### src/rtl/add_seq_ctrl.sv
// Wide add/subtract sequencer: streams WORDS bytes, LSB first, through one
// external 8-bit ripple-carry adder and assembles the W-bit result.
module add_seq_ctrl #(
  parameter int WORDS = 4
) (
  input  logic                 clk,
  input  logic                 rst,
  input  logic                 start,
  input  logic                 sub,
  input  logic [8*WORDS-1:0]   a,
  input  logic [8*WORDS-1:0]   b,
  output logic                 busy,
  output logic                 done,
  output logic [8*WORDS-1:0]   result,
  output logic                 cout,
  output logic                 ovf,
  output logic [7:0]           add_a,
  output logic [7:0]           add_b,
  output logic                 add_cin,
  input  logic [7:0]           add_sum,
  input  logic                 add_cout
);

  localparam int IDXW = (WORDS > 1) ? $clog2(WORDS) : 1;
  localparam logic [IDXW-1:0] LAST_IDX = IDXW'(WORDS - 1);

  typedef enum logic [1:0] {
    IDLE = 2'd0,
    RUN  = 2'd1,
    DONE = 2'd2
  } state_t;

  state_t                  state_r;
  state_t                  state_nxt_s;
  logic                    accept_s;
  logic                    last_s;
  logic [WORDS-1:0][7:0]   a_reg_r;
  logic [WORDS-1:0][7:0]   b_reg_r;
  logic [WORDS-1:0][7:0]   result_r;
  logic                    carry_r;
  logic [IDXW-1:0]         idx_r;
  logic                    cout_r;
  logic                    ovf_r;
  logic                    busy_s;
  logic                    done_s;
  logic [7:0]              add_a_s;
  logic [7:0]              add_b_s;
  logic                    add_cin_s;

  // Signed overflow: operands agree in sign but the top byte of the sum does not.
  function automatic logic ovf_calc(input logic a_msb, input logic b_msb,
                                    input logic sum_msb);
    return (a_msb == b_msb) && (sum_msb != a_msb);
  endfunction

  // State register
  always_ff @(posedge clk or posedge rst) begin
    if (rst) begin
      state_r <= IDLE;
    end else begin
      state_r <= state_nxt_s;
    end
  end

  // Next-state decode; DONE accepts a new start just like IDLE
  always_comb begin
    state_nxt_s = state_r;
    accept_s    = 1'b0;
    last_s      = (idx_r == LAST_IDX);
    case (state_r)
      IDLE: begin
        if (start) begin
          state_nxt_s = RUN;
          accept_s    = 1'b1;
        end else begin
          state_nxt_s = IDLE;
        end
      end
      RUN: begin
        if (last_s) begin
          state_nxt_s = DONE;
        end else begin
          state_nxt_s = RUN;
        end
      end
      DONE: begin
        if (start) begin
          state_nxt_s = RUN;
          accept_s    = 1'b1;
        end else begin
          state_nxt_s = IDLE;
        end
      end
      default: begin
        state_nxt_s = IDLE;
      end
    endcase
  end

  // Output decode; the adder inputs are quiet outside RUN
  always_comb begin
    busy_s    = 1'b0;
    done_s    = 1'b0;
    add_a_s   = 8'h00;
    add_b_s   = 8'h00;
    add_cin_s = 1'b0;
    case (state_r)
      RUN: begin
        busy_s    = 1'b1;
        add_a_s   = a_reg_r[idx_r];
        add_b_s   = b_reg_r[idx_r];
        add_cin_s = carry_r;
      end
      DONE: begin
        done_s = 1'b1;
      end
      IDLE: begin
        busy_s = 1'b0;
      end
      default: begin
        busy_s = 1'b0;
      end
    endcase
  end

  // Operand latch, carry chain and byte-wise result assembly
  always_ff @(posedge clk or posedge rst) begin
    if (rst) begin
      a_reg_r  <= '0;
      b_reg_r  <= '0;
      result_r <= '0;
      carry_r  <= 1'b0;
      idx_r    <= '0;
      cout_r   <= 1'b0;
      ovf_r    <= 1'b0;
    end else if (accept_s) begin
      // Subtraction is a + ~b + 1: invert B once and seed the carry.
      a_reg_r <= a;
      b_reg_r <= sub ? ~b : b;
      carry_r <= sub;
      idx_r   <= '0;
    end else if (state_r == RUN) begin
      result_r[idx_r] <= add_sum;
      carry_r         <= add_cout;
      if (last_s) begin
        idx_r  <= '0;
        cout_r <= add_cout;
        ovf_r  <= ovf_calc(a_reg_r[WORDS-1][7], b_reg_r[WORDS-1][7], add_sum[7]);
      end else begin
        idx_r <= idx_r + IDXW'(1);
      end
    end
  end

  assign busy    = busy_s;
  assign done    = done_s;
  assign result  = result_r;
  assign cout    = cout_r;
  assign ovf     = ovf_r;
  assign add_a   = add_a_s;
  assign add_b   = add_b_s;
  assign add_cin = add_cin_s;

endmodule

### config.mk
export PLATFORM = asap7
export DESIGN_NAME = add_seq_ctrl
export DESIGN_NICKNAME = d
export VERILOG_FILES = /design/src/rtl/add_seq_ctrl.sv
export SDC_FILE = /design/constraint.sdc
export NUM_CORES = 1
export LEC_CHECK = 0
export BUFFER_PORTS_ARGS = -buffer_cell BUFx2_ASAP7_75t_R
export CAP_MARGIN = 25
export CORE_MARGIN = 1
export CORE_UTILIZATION = 30
export CORNER = TC
export CTS_CLUSTER_DIAMETER = 30
export DETAILED_ROUTE_END_ITERATION = 10
export PLACE_DENSITY = 0.57
export SYNTH_ARGS = -nofsm -noshare
export SYNTH_HDL_FRONTEND = slang
export SYNTH_SLANG_ARGS = --single-unit
### constraint.sdc
# times in ps, capacitances in fF
create_clock -name clk -period 310 [get_ports clk]
set_input_delay 46.5 -clock clk [delete_from_list [all_inputs] [get_ports clk]]
set_output_delay 46.5 -clock clk [all_outputs]
set_load 2 [all_outputs]
* Word level (Yosys, flattened, before mapping)
Index checks and enable logic that the tools add are counted.
Storage, ports and cells: logic and storage cells 57, bits in registers 103
Cells by class: bitwise operators 2, multiplexer cells 23, equality and inequality tests 5, reduce and logical (&&, ||, !) cells 7, order comparisons 2, add/subtract/negate cells 1
Operators by type and width (count):
- 2-to-1 mux 8 bit | 5
- binary-select mux 8 bit (select 2 bit) | 2
- bitwise mux 32 bit | 1
- 2-to-1 mux 32 bit | 1
- inverter 32 bit | 1
- demux 8 bit (select 2 bit) | 1
- 2-to-1 mux 1 bit | 8
- 2-to-1 mux 2 bit | 4
- == test 2 bit, second input constant | 2
- case mux 2 bit (2 select lines) | 1
- less-than comparator 2 x 3 -> 1 bit, second input constant | 1
- AND reduction 3 bit | 1
- adder 2 x 1 -> 2 bit, second input constant | 1
- == test 2 x 1 -> 1 bit, second input constant | 1
- >= comparator 2 x 1 -> 1 bit, second input constant | 1
- logical AND 1 bit | 2
- zero test 2 bit | 1
- AND reduction 2 bit | 1
- nonzero test 2 bit | 1
- OR reduction 2 bit | 1
- == test 1 bit | 1
- != test 1 bit | 1
- inverter 1 bit | 1

* Depth between registers and ports, before layout
Gate-level depths: netlist (run 1).
depth in word-level cells 5, gate-level depth with buffers 5, mapped depth without buffers 3

* Worst setup path after synthesis (run 1)
Ideal clock, no wire load.
path kind register to output, from register state_r[0], to output port add_a[0], path slack 67.1 ps, data required time 263.5 ps, data arrival time 196.4 ps, stages on the path, launching flop included 5, cells stage by stage DFFASRHQNx1 > INVx1 > AND2x4 > BUFx3 > OA21x2
On the way: word-level cells in the longest chain between the ends 2
RTL lines:
- start: declaration | line 33 | state_t state_r;
- start signal: assignment | line 61 | state_r <= state_nxt_s;
- == test 2 x 1 -> 1 bit | line 107 | case (state_r)
- 2-to-1 mux 8 bit | line 107
- end: declaration | line 17 | output logic [7:0] add_a,
No other way between the ends.

* Worst setup path after layout (run 1)
from register idx_r[0], to output port add_a[4]
On the way: word-level cells in the longest chain between the ends 3
RTL lines:
- start: declaration | line 41 | logic [IDXW-1:0] idx_r;
- start signal: assignment | line 150 | idx_r <= idx_r + IDXW'(1);
- binary-select mux 8 bit (select 2 bit) | line 110 | add_a_s = a_reg_r[idx_r];
- 2-to-1 mux 8 bit (implied by the code) | line 110
- 2-to-1 mux 8 bit | line 107
No other way between the ends. The select of a mux whose other input is x is not followed.

==> results of run 1 <==
tightest hold or removal path: cells and delay by family:
family | cells | cell delay, ps
buf+inv | 3 | 64
kinds of logic after synthesis:
group | after synthesis | share of synthesized area (%)
xor+xnor | 32 | 6.27
other cells | 1 | 0.0534
simple gates | 142 | 16.4
buf+inv | 126 | 9.12
compound gates | 155 | 20.5
flops | 103 | 47.7
timing repair:
item,in CTS,in global routing
gates resized for setup,31,2
setup buffers,3,0
pin swaps,2,2
endpoints found under the setup margin,16,16
hold endpoints to repair,41,0
cloned,7,0
hold buffers,17,0
through the flow:
stage	std cells	total power, mW	util (%)	area, µm²	setup WS (ps)
6_report	923	2.28	38.3	102	-13.0
3_3_place_gp	880	1.97	36.4	97.2	44.5
3_5_place_dp	880	1.98	36.4	97.2	41.2
4_1_cts	923	2.29	38.3	102	-15.0
2_1_floorplan	661	1.76	-	86.4	67.1
5_1_grt	923	2.37	38.3	102	-24.1
synthesized netlist by cell type:
| library cell | number |
|---|---|
| OR3x1 | 2 |
| AOI21x1 | 9 |
| OA211x2 | 33 |
| AND2x4 | 1 |
| NAND2x2 | 1 |
| BUFx12f | 1 |
| DFFASRHQNx1 | 103 |
| BUFx2 | 30 |
| AND4x2 | 1 |
| TIEHIx1 | 1 |
| XOR2x2 | 32 |
| OR5x1 | 16 |
| BUFx4f | 1 |
| AND5x1 | 8 |
| BUFx6f | 3 |
| AO21x1 | 3 |
| AND2x2 | 1 |
| INVx2 | 3 |
| OR2x2 | 33 |
| NAND2x1 | 65 |
| AO31x2 | 1 |
| AND3x1 | 2 |
| OR4x1 | 10 |
| INVx1 | 78 |
| OA21x2 | 107 |
| BUFx3 | 10 |
| OA31x2 | 2 |
| AND4x1 | 2 |
sequential cells by signal, indices dropped and copies added, names as in the netlist:
signal / count
a_reg_r: 32
carry_r: 1
ovf: 1
b_reg_r: 32
state_r: 2
cout: 1
result: 32
idx_r: 2
layout by cell type (no fill, tap or decap), types with 16 or more instances in the layout:
| master | Yosys | final |
|---|---|---|
| OR5x1 | 16 | 16 |
| OA211x2 | 33 | 33 |
| DFFASRHQNx1 | 103 | 103 |
| TIEHIx1 | 1 | 103 |
| OA21x2 | 107 | 107 |
| BUFx2 | 30 | 141 |
| XOR2x2 | 32 | 32 |
| INVx1 | 78 | 77 |
| NAND2x1 | 65 | 65 |
| OR2x2 | 33 | 33 |
where the power goes:
group / internal [mW] / switching, mW / total [mW]
combinational: 0.658 / 0.595 / 1.25
sequential: 0.692 / 0.104 / 0.796
clock: 0.0986 / 0.131 / 0.230
total: 1.45 / 0.830 / 2.28
worst max-delay path by stage:
stage	startpoint	to	slack, ps	cells after the start
floorplan	state_r[0]$_DFF_PP0_	add_a[0]	67	4
global placement	idx_r[0]$_DFFE_PP0P_	ovf$_DFFE_PP0P_	45	5
detailed placement	idx_r[0]$_DFFE_PP0P_	ovf$_DFFE_PP0P_	41	5
CTS	idx_r[0]$_DFFE_PP0P_	add_a[7]	-15	6
global route	idx_r[0]$_DFFE_PP0P_	add_b[3]	-24	6
finish	idx_r[0]$_DFFE_PP0P_	add_a[4]	-13	6
final cells by class:
| type | count | area, µm² | share of cell area (%) |
|---|---|---|---|
| Sequential cell | 103 | 39.0 | 38.2 |
| Multi-Input combinational cell | 329 | 35.3 | 34.5 |
| Timing Repair Buffer | 170 | 14.3 | 14.0 |
| Tie cell | 103 | 4.51 | 4.41 |
| Inverter | 81 | 3.66 | 3.58 |
| Tap cell | 120 | 3.50 | 3.42 |
| Clock buffer | 13 | 1.57 | 1.54 |
| Clock inverter | 3 | 0.277 | 0.271 |
| Timing Repair inverter | 1 | 0.0729 | 0.0713 |
routing by layer:
layer	track usage [%]	vias up	routed length (µm)
M2	16.8	3354	786
M1	-	2221	-
M6	0	0	0
M4	2.52	68	185
M3	12.8	324	907
M7	0	-	0
M5	1.73	0	64
==> metrics.yaml, run 1 <==
groute.usage.overall_pct: 6.87
maximum_number_of_pins_on_one_net_before_global_route_repair: 58
total_leakage_power_nw: 70.9
maximum_clock_frequency_mhz: 3100
drt_iter0_drc: 185
cell_area_power_density_nw_per_um2: 22300
globalRouteOverflowTotal: 0
cp_data_arrival_time_ps: 276
outcome: "finished, violations left"
worst_setup_hold_path_clk_slew_ps: 31
worst-setup-path-type: "flip-flop to output pin"
ctsLongestPathBuffers: 2
viasPerCell: 6.46
post_synth_num_cell_types: 28
cp_data_required_time_ps: 264
cts_root_buffer: "BUFx4"
tritoncts: "built"
wl_per_cell_um: 2.11
unrepaired_setup_endpoints_after_global_routing: "yes"
final.fill_count: 1387
initial_cell_density_of_the_core_pct: 30.7
rr_startpoint: "idx_r[0]$_DFFE_PP0P_"
final.setup.worst_slack_ps: -13.0
die_w_um: 18.5
finalHoldViolCount: 0
clk_latency_ps: 66
critical_path.most_common_cell: "BUFx6f"
row_cnt: 60
final_layout_size_suffix_gt1_share_pct: 50.2
critical-path-top-delay-family: "buffers and inverters"
post-route-period-util_pct: 104
boundaryPins: 130
post_synth_inst_count: 559
antenna_violating_nets_left: 0
irDropWorstVdd_v: 0.00653
drcViolationCount: 0
final-setup-viol-count: 16
antenna-diode-count: 0
worst_clock_skew_ps: 4.24
die-height_um: 18.5
yosys.area.top_type: "DFFASRHQNx1"
die_outline_area_um2: 343
tightestPinTransition_ps: 134
largest_cells_by_area_after_synthesis: "DFFASRHQNx1, OA21x2, NAND2x1, XOR2x2, OA211x2"
vias: 5967
dp_hpwl_mm: 1.33
cts_htree_levels: 3
buffer_ports.inserted: 129
final_weighted_congestion_in_routability_driven_placement: 0.529
floorplan.core_area_um2: 267
final.setup.tns_ps: -157
cts.sink_count: 103
cell_chain_critical_path: "BUFx6f > BUFx6f > NAND2x1 > OA211x2 > OA21x2 > BUFx2"
hold_path.class: "input pin to asynchronous set/reset pin"
worstSetupEndpointType: "output pin"
tritoncts.num_buffers: 9
maxSlewViolCount: 0
synth-seq-area-share_pct: 47.7
drtPass1Iterations: 4
r2r_setup_slack_ps: 37
worst_path_slowest_cell: "DFFASRHQNx1"
grt_pass1_vias: 5349
worstReg2RegEnd: "result[24]$_DFFE_PP0P_"
post-synth-top-area-fraction_pct: 47.7
layout.nets: 875
postRouteWirelength_mm: 1.94
max_stage_delay_ps: 62
maxCapViolations: 0
crit_buf_inv: 3
timing.max_slew.rel_slack_pct: 58.2
area.growth.synth_to_final_pct: 24.9
worstPathMaxFanout: 8
ff2ff_path_depth: 6
worstSetupStartpointType: "flip-flop"
grt_first_pass_wirelength_mm: 2.95
violations: "negative setup slack"
finalWorstPathRequiredPeriod_ps: 323
ys_seq_elements: 103
synth_warnings: 1
timing.hold.ws_ps: 6.37
post_synth_instance_area_um2: 81.9
avgSynthCellArea_um2: 0.146
No activity file was read; power rests on OpenSTA's default activity.
==> inputs of run 2 (changes only) <==
ABC_AREA = 1   (was default)
==> run 2 against run 1 <==
The run still ends with negative setup slack unresolved. Critical path depth unchanged. Core utilization down 0.49 points. Sequential share of layout area fell by 2.6 points. Worst setup slack better by 13 ps. Combinational power grew 6%. Register-to-register slack worse by 28 ps. Total power increased by 3.7%. Via count shrank 0.75%. Fmax is 4.1% higher. Final cell count grew 6.9%. Flip-flop and latch count unchanged. Largest cell class is now multi-input gates. Highest routed layer unchanged.
==> metrics.yaml, run 2 <==
synth-seq-area-share_pct: 44.4  # was 47.7%
ff2ff_path_depth: 8  # was 6
cts_root_buffer: "BUFx4"  # unchanged
post-synth-top-area-fraction_pct: 44.4  # was 47.7%
tritoncts.num_buffers: 9  # unchanged
buffer_ports.inserted: 129  # unchanged
cell_chain_critical_path: "BUFx6f > INVx11 > NOR2x1 > OAI21x1 > AOI21x1 > BUFx2"  # was BUFx6f > BUFx6f > NAND2x1 > OA211x2 > OA21x2 > BUFx2
worstSetupEndpointType: "output pin"  # unchanged
unrepaired_setup_endpoints_after_global_routing: "yes"  # unchanged
worst_setup_hold_path_clk_slew_ps: 33  # was 31 ps
antenna-diode-count: 0  # unchanged
die_outline_area_um2: 366  # was 343 µm²
worstHoldEndpoint: "result[28]$_DFFE_PP0P_"
globalRouteOverflowTotal: 0  # unchanged
finalHoldViolCount: 0  # unchanged
commonest_non_fill_non_tap_cell_in_the_layout: "BUFx2"  # unchanged
final_area_um2: 110  # was 102 µm²
r2r_setup_slack_ps: 9  # was 37 ps
post_synth_num_cell_types: 23  # was 28
final_layout_size_suffix_gt1_share_pct: 31.7  # was 50.2%
final.setup.tns_ps: -0.334  # was -157 ps
die-height_um: 19.1  # was 18.5 µm
cts.sink_count: 103  # unchanged
placed_cells_incl_taps: 923  # was 880
row_cnt: 63  # was 60
clk_latency_ps: 67  # was 66 ps
post_layout_instance_count_excluding_filler_cells: 987  # was 923
worst_clock_skew_ps: 4.25  # was 4.24 ps
synth_commonest_cells: "NOR2x1, DFFASRHQNx1, AO21x1"  # was OA21x2, DFFASRHQNx1, INVx1
boundaryPins: 130  # unchanged
drt_iter0_drc: 148  # was 185
total_leakage_power_nw: 69.3  # was 70.9 nW
ys_seq_elements: 103  # unchanged
die_w_um: 19.1  # was 18.5 µm
viasPerCell: 6.00  # was 6.46
cp_data_required_time_ps: 264  # about the same
hold_path.class: "input pin to flip-flop"  # was input pin to asynchronous set/reset pin
groute.usage.overall_pct: 6.36  # was 6.87%
timing.hold.ws_ps: 4.77  # was 6.37 ps
worstReg2RegEnd: "result[30]$_DFFE_PP0P_"  # was result[24]$_DFFE_PP0P_
grt_pass1_vias: 5699  # was 5349
most-common-layout-cells: "BUFx2, NOR2x1, DFFASRHQNx1, TIEHIx1, AO21x1"  # was BUFx2, OA21x2, DFFASRHQNx1, TIEHIx1, INVx1
violations: "negative setup slack"  # unchanged
cp_data_arrival_time_ps: 264  # was 276 ps
tritoncts: "built"  # unchanged
layout.nets: 933  # was 875
hold_path_depth: 3
synth-async-reset-ratio_pct: 100  # unchanged
place_area_um2: 103  # was 97.2 µm²
postRouteWirelength_mm: 1.89  # was 1.94 mm
worstSetupStartpointType: "flip-flop"  # unchanged
avgSynthCellArea_um2: 0.149  # was 0.146 µm²
cell_area_power_density_nw_per_um2: 21500  # was 22300 nW/µm²
layout.core_utilization_pct: 37.8  # was 38.3%
wl_per_cell_um: 1.92  # was 2.11 µm
rr_startpoint: "idx_r[0]$_DFFE_PP0P_"  # unchanged
post_synth_inst_count: 592  # was 559
largest_cells_by_area_after_synthesis: "DFFASRHQNx1, NOR2x1, AO21x1, XOR2x2, NAND3x1"  # was DFFASRHQNx1, OA21x2, NAND2x1, XOR2x2, OA211x2
worstPathMaxFanout: 18  # was 8
worst-setup-path-type: "flip-flop to output pin"  # unchanged
timing.max_slew.rel_slack_pct: 65.9  # was 58.2%
initial_cell_density_of_the_core_pct: 30.3  # was 30.7%
drcViolationCount: 0  # unchanged
maxSlewViolCount: 0  # unchanged
post-route-period-util_pct: 100  # was 104%
synth_ff_type: "DFFASRHQNx1"  # unchanged
synth_warnings: 1  # unchanged
drtPass1Iterations: 4  # unchanged
yosys.area.top_type: "DFFASRHQNx1"  # unchanged
worst_path_slowest_cell: "DFFASRHQNx1"  # unchanged
finalWorstPathRequiredPeriod_ps: 310  # was 323 ps
maximum_clock_frequency_mhz: 3220  # was 3100 MHz
antenna_violating_nets_left: 0  # unchanged
maxCapViolations: 0  # unchanged
vias: 5922  # was 5967
area.growth.synth_to_final_pct: 24.8  # was 24.9%
final_weighted_congestion_in_routability_driven_placement: 0.521  # was 0.529
irDropWorstVdd_v: 0.00628  # was 0.00653 V
grt_first_pass_wirelength_mm: 2.94  # was 2.95 mm
hold_path_startpoint: "add_sum[4]"
ctsLongestPathBuffers: 2  # unchanged
post_synth_instance_area_um2: 88.0  # was 81.9 µm²
tightestPinTransition_ps: 109  # was 134 ps
floorplan.core_area_um2: 290  # was 267 µm²
maximum_number_of_pins_on_one_net_before_global_route_repair: 42  # was 58
synth.most_common_cell: "NOR2x1"  # was OA21x2
final.setup.worst_slack_ps: -0.334  # was -13.0 ps
dp_hpwl_mm: 1.37  # was 1.33 mm
max_stage_delay_ps: 64  # was 62 ps
cts_htree_levels: 3  # unchanged
final-setup-viol-count: 1  # was 16
total_power_mw: 2.36  # was 2.28 mW
outcome: "finished, violations left"  # unchanged
detailedPlace.worstSlack_ps: 16.4  # was 41.2 ps
## run 2: changes by cell type after synthesis, moves of 12 or more
cell     previous run  this run
AO21x1              3        99
INVx1              78        39
OAI21x1             0        33
BUFx2              30        18
OA211x2            33         0
NAND2x2             1        17
OA21x2            107         0
OR2x2              33         0
NOR2x1              0       136
OR5x1              16         0
NAND2x1            65        31
NAND3x1             0        25
## run 2: worst max-delay path by stage
stage,endpoint,from,slack [ps]
global placement,result[30]$_DFFE_PP0P_,idx_r[0]$_DFFE_PP0P_,19
global route,add_a[7],idx_r[0]$_DFFE_PP0P_,-15
finish,add_a[7],idx_r[0]$_DFFE_PP0P_,-0.3
detailed placement,result[30]$_DFFE_PP0P_,idx_r[0]$_DFFE_PP0P_,16
CTS,add_a[4],idx_r[0]$_DFFE_PP0P_,-4
floorplan,add_a[0],state_r[0]$_DFF_PP0_,66
## run 2: area by class of cell
class / count / area, µm²
Sequential cell: 103 / 39.0
Timing Repair inverter: 1 / 0.146
Fill cell: 1461 / 180
Multi-Input combinational cell: 402 / 42.4
Clock inverter: 5 / 0.714
Timing Repair Buffer: 192 / 15.9
Tie cell: 103 / 4.51
Tap cell: 126 / 3.67
Clock buffer: 11 / 1.17
Inverter: 44 / 2.20
## run 2: layer usage
metal	global-route usage (%)	routed length, µm	vias to the layer above
M7	0	0	-
M6	0	0	0
M5	1.96	79	0
M4	2.00	140	93
M3	12.4	894	270
M2	14.9	779	3264
M1	-	-	2295
## run 2: report_power, final
part / switching, mW / leakage [nW] / internal (mW) / total [mW]
Clock: 0.141 / 1.99 / 0.0768 / 0.217
Sequential: 0.156 / 17.6 / 0.664 / 0.820
Combinational: 0.747 / 49.7 / 0.579 / 1.33
## run 2: logic make-up (layout without fill, tap and decap cells)
group	after synthesis	after routing	share of synthesized area, %
buffers and inverters	86	253	7.42
flip-flops	103	103	44.4
XOR/XNOR	32	32	5.83
AND/OR/NAND/NOR	219	219	25.6
AO/OA/AOI/OAI	151	151	16.7
other	1	103	0.0497
## run 2: critical path: cells and delay by family (launching register included)
kind	cells	cell delay [ps]
flops	1	64
simple gates	1	18
compound gates	2	30
buf+inv	3	75
## run 2: what timing repair did
item | CTS | global route
resized for setup | 18 | 15
setup endpoints to repair | 18 | 17
hold buffers | 33 | 2
hold endpoints to repair | 56 | 2
pin swaps | 1 | 6
setup buffers | 8 | 3
cloned | 2 | 0
==> inputs of run 3 (changes only) <==
CORE_ASPECT_RATIO = 1.4   (was default)
==> run 3 against run 2 <==
The run still ends with negative setup slack unresolved. Clock power fell by 6%. Global-route usage is 0.52 points higher. Register-to-register slack improved by 15 ps. Combinational power about the same.
==> metrics.yaml, run 3 (synthesized netlist as in run 2, its figures left out) <==
timing.max_slew.rel_slack_pct: 67.9  # was 65.9%
tritoncts.num_buffers: 9  # unchanged
ctsLongestPathBuffers: 2  # unchanged
row_cnt: 74  # was 63
worst_setup_hold_path_clk_slew_ps: 33  # about the same
finalHoldViolCount: 0  # unchanged
final.setup.worst_slack_ps: -6.70  # was -0.334 ps
r2r_setup_slack_ps: 24  # was 9 ps
hold_path.class: "input pin to flip-flop"  # unchanged
maxCapViolations: 0  # unchanged
floorplan.core_area_um2: 288  # was 290 µm²
maximum_number_of_pins_on_one_net_before_global_route_repair: 61  # was 42
cell_area_power_density_nw_per_um2: 21400  # was 21500 nW/µm²
drt_iter0_drc: 119  # was 148
groute.layer.m3.usage_pct: 13.8  # was 12.4%
layout.core_utilization_pct: 38.1  # was 37.8%
drcViolationCount: 0  # unchanged
most-common-layout-cells: "BUFx2, NOR2x1, DFFASRHQNx1, TIEHIx1, AO21x1"  # unchanged
final_weighted_congestion_in_routability_driven_placement: 0.531  # was 0.521
maximum_clock_frequency_mhz: 3160  # was 3220 MHz
worstSetupEndpointType: "output pin"  # unchanged
unrepaired_setup_endpoints_after_global_routing: "yes"  # unchanged
commonest_non_fill_non_tap_cell_in_the_layout: "BUFx2"  # unchanged
worst-setup-path-type: "flip-flop to output pin"  # unchanged
cts_htree_levels: 3  # unchanged
drtPass1Iterations: 3  # was 4
total_leakage_power_nw: 67.8  # was 69.3 nW
grtUsagem2_pct: 15.2  # was 14.9%
maxSlewViolCount: 0  # unchanged
cts.sink_count: 103  # unchanged
die_outline_area_um2: 367  # was 366 µm²
grt_first_pass_wirelength_mm: 3.12  # was 2.94 mm
clk_latency_ps: 68  # was 67 ps
cp_data_arrival_time_ps: 270  # was 264 ps
final_area_um2: 110  # about the same
final_layout_size_suffix_gt1_share_pct: 32.2  # was 31.7%
globalRouteOverflowTotal: 0  # unchanged
dp_hpwl_mm: 1.50  # was 1.37 mm
use_m4_pct: 2.53  # was 2.00%
buffer_ports.inserted: 129  # unchanged
antenna_violating_nets_left: 0  # unchanged
final-setup-viol-count: 16  # was 1
place_area_um2: 104  # was 103 µm²
cts_root_buffer: "BUFx4"  # unchanged
postRouteWirelength_mm: 2.05  # was 1.89 mm
outcome: "finished, violations left"  # unchanged
groute.usage.overall_pct: 6.88  # was 6.36%
wl_per_cell_um: 2.04  # was 1.92 µm
boundaryPins: 130  # unchanged
area.growth.synth_to_final_pct: 24.7  # was 24.8%
tightestPinTransition_ps: 103  # was 109 ps
grt_pass1_vias: 5530  # was 5699
die-height_um: 22.3  # was 19.1 µm
initial_cell_density_of_the_core_pct: 30.5  # was 30.3%
post-route-period-util_pct: 102  # was 100%
layout.nets: 927  # was 933
finalWorstPathRequiredPeriod_ps: 317  # was 310 ps
worstSetupStartpointType: "flip-flop"  # unchanged
vias: 5849  # was 5922
worstPathMaxFanout: 17  # was 18
top_usage_layer_grt: "M2"  # unchanged
antenna-diode-count: 0  # unchanged
violations: "negative setup slack"  # unchanged
die_w_um: 16.5  # was 19.1 µm
worst_clock_skew_ps: 5.16  # was 4.25 ps
tritoncts: "built"  # unchanged
viasPerCell: 5.84  # was 6.00
cp_data_required_time_ps: 264  # about the same
irDropWorstVdd_v: 0.00583  # was 0.00628 V
[run 3: cell count changes in the layout (fill, tap and decap cells not counted), moves of 2 or more]
cell | before | now
NOR2x1 | 135 | 125
NOR2x2 | 7 | 17
BUFx6f | 10 | 5
BUFx2 | 155 | 157
BUFx3 | 22 | 20
[run 3: timing repair]
| item | 4_1_cts | 5_1_grt |
|---|---|---|
| gates cloned | 2 | 0 |
| endpoints found under the setup margin | 16 | 16 |
| setup buffers | 6 | 0 |
| pin swaps | 3 | 0 |
| hold buffers | 33 | 1 |
| hold endpoints to repair | 57 | 1 |
| resized for setup | 35 | 2 |
[run 3: layout make-up]
cell class	instances	area, µm²
inverter	44	2.23
clock inverter	4	0.598
tap	148	4.32
clock buffer	10	0.991
timing repair buffer	186	14.9
tie	103	4.51
sequential	103	39.0
timing repair inverter	1	0.146
multi-input combinational	402	43.0
fill	1457	178
[run 3: worst paths after layout]
| check | from | endpoint | cells past startpoint |
|---|---|---|---|
| worst min-delay path | add_sum[4] | result[28]$_DFFE_PP0P_ | 3 |
| worst max register to register | idx_r[0]$_DFFE_PP0P_ | result[31]$_DFFE_PP0P_ | 7 |
| max in group asynchronous | rst | b_reg_r[19]$_DFFE_PP0P_ | 4 |
| worst max-delay path | idx_r[0]$_DFFE_PP0P_ | add_a[0] | 6 |
| min in group asynchronous | rst | result[14]$_DFFE_PP0P_ | 3 |
| worst min register to register | result[2]$_DFFE_PP0P_ | result[2]$_DFFE_PP0P_ | 2 |
[run 3: critical path, stage by stage, from the launching register on]
cell,delay (ps)
DFFASRHQNx1,70
BUFx6f,34
INVx8,23
NOR2x1,16
OAI21x1,16
AOI21x1,13
BUFx2,26
[run 3: per-layer routing]
layer	wire, µm	part of all wire, %
M2	776	38
M3	1030	51
M4	168	8.2
M5	67	3.3
M6	0	0
M7	0	0
[run 3: stage by stage]
step                hold slack, ps  power, mW  instances  setup slack (ps)  setup TNS, ps
floorplan                     51.7       1.87        694              65.8              0
CTS                           3.42       2.36       1000             -6.03          -68.1
finish                        6.76       2.34       1001             -6.70          -69.4
global route                  1.32       2.44       1001             -19.4           -274
detailed placement            67.6       2.09        946              15.4              0
global placement              67.2       2.09        946              22.2              0
[run 3: power by group]
group	switching [mW]	internal [mW]	leakage, nW
clock	0.139	0.0637	1.62
sequential	0.171	0.664	17.6
combinational	0.754	0.552	48.5
total	1.06	1.28	67.8
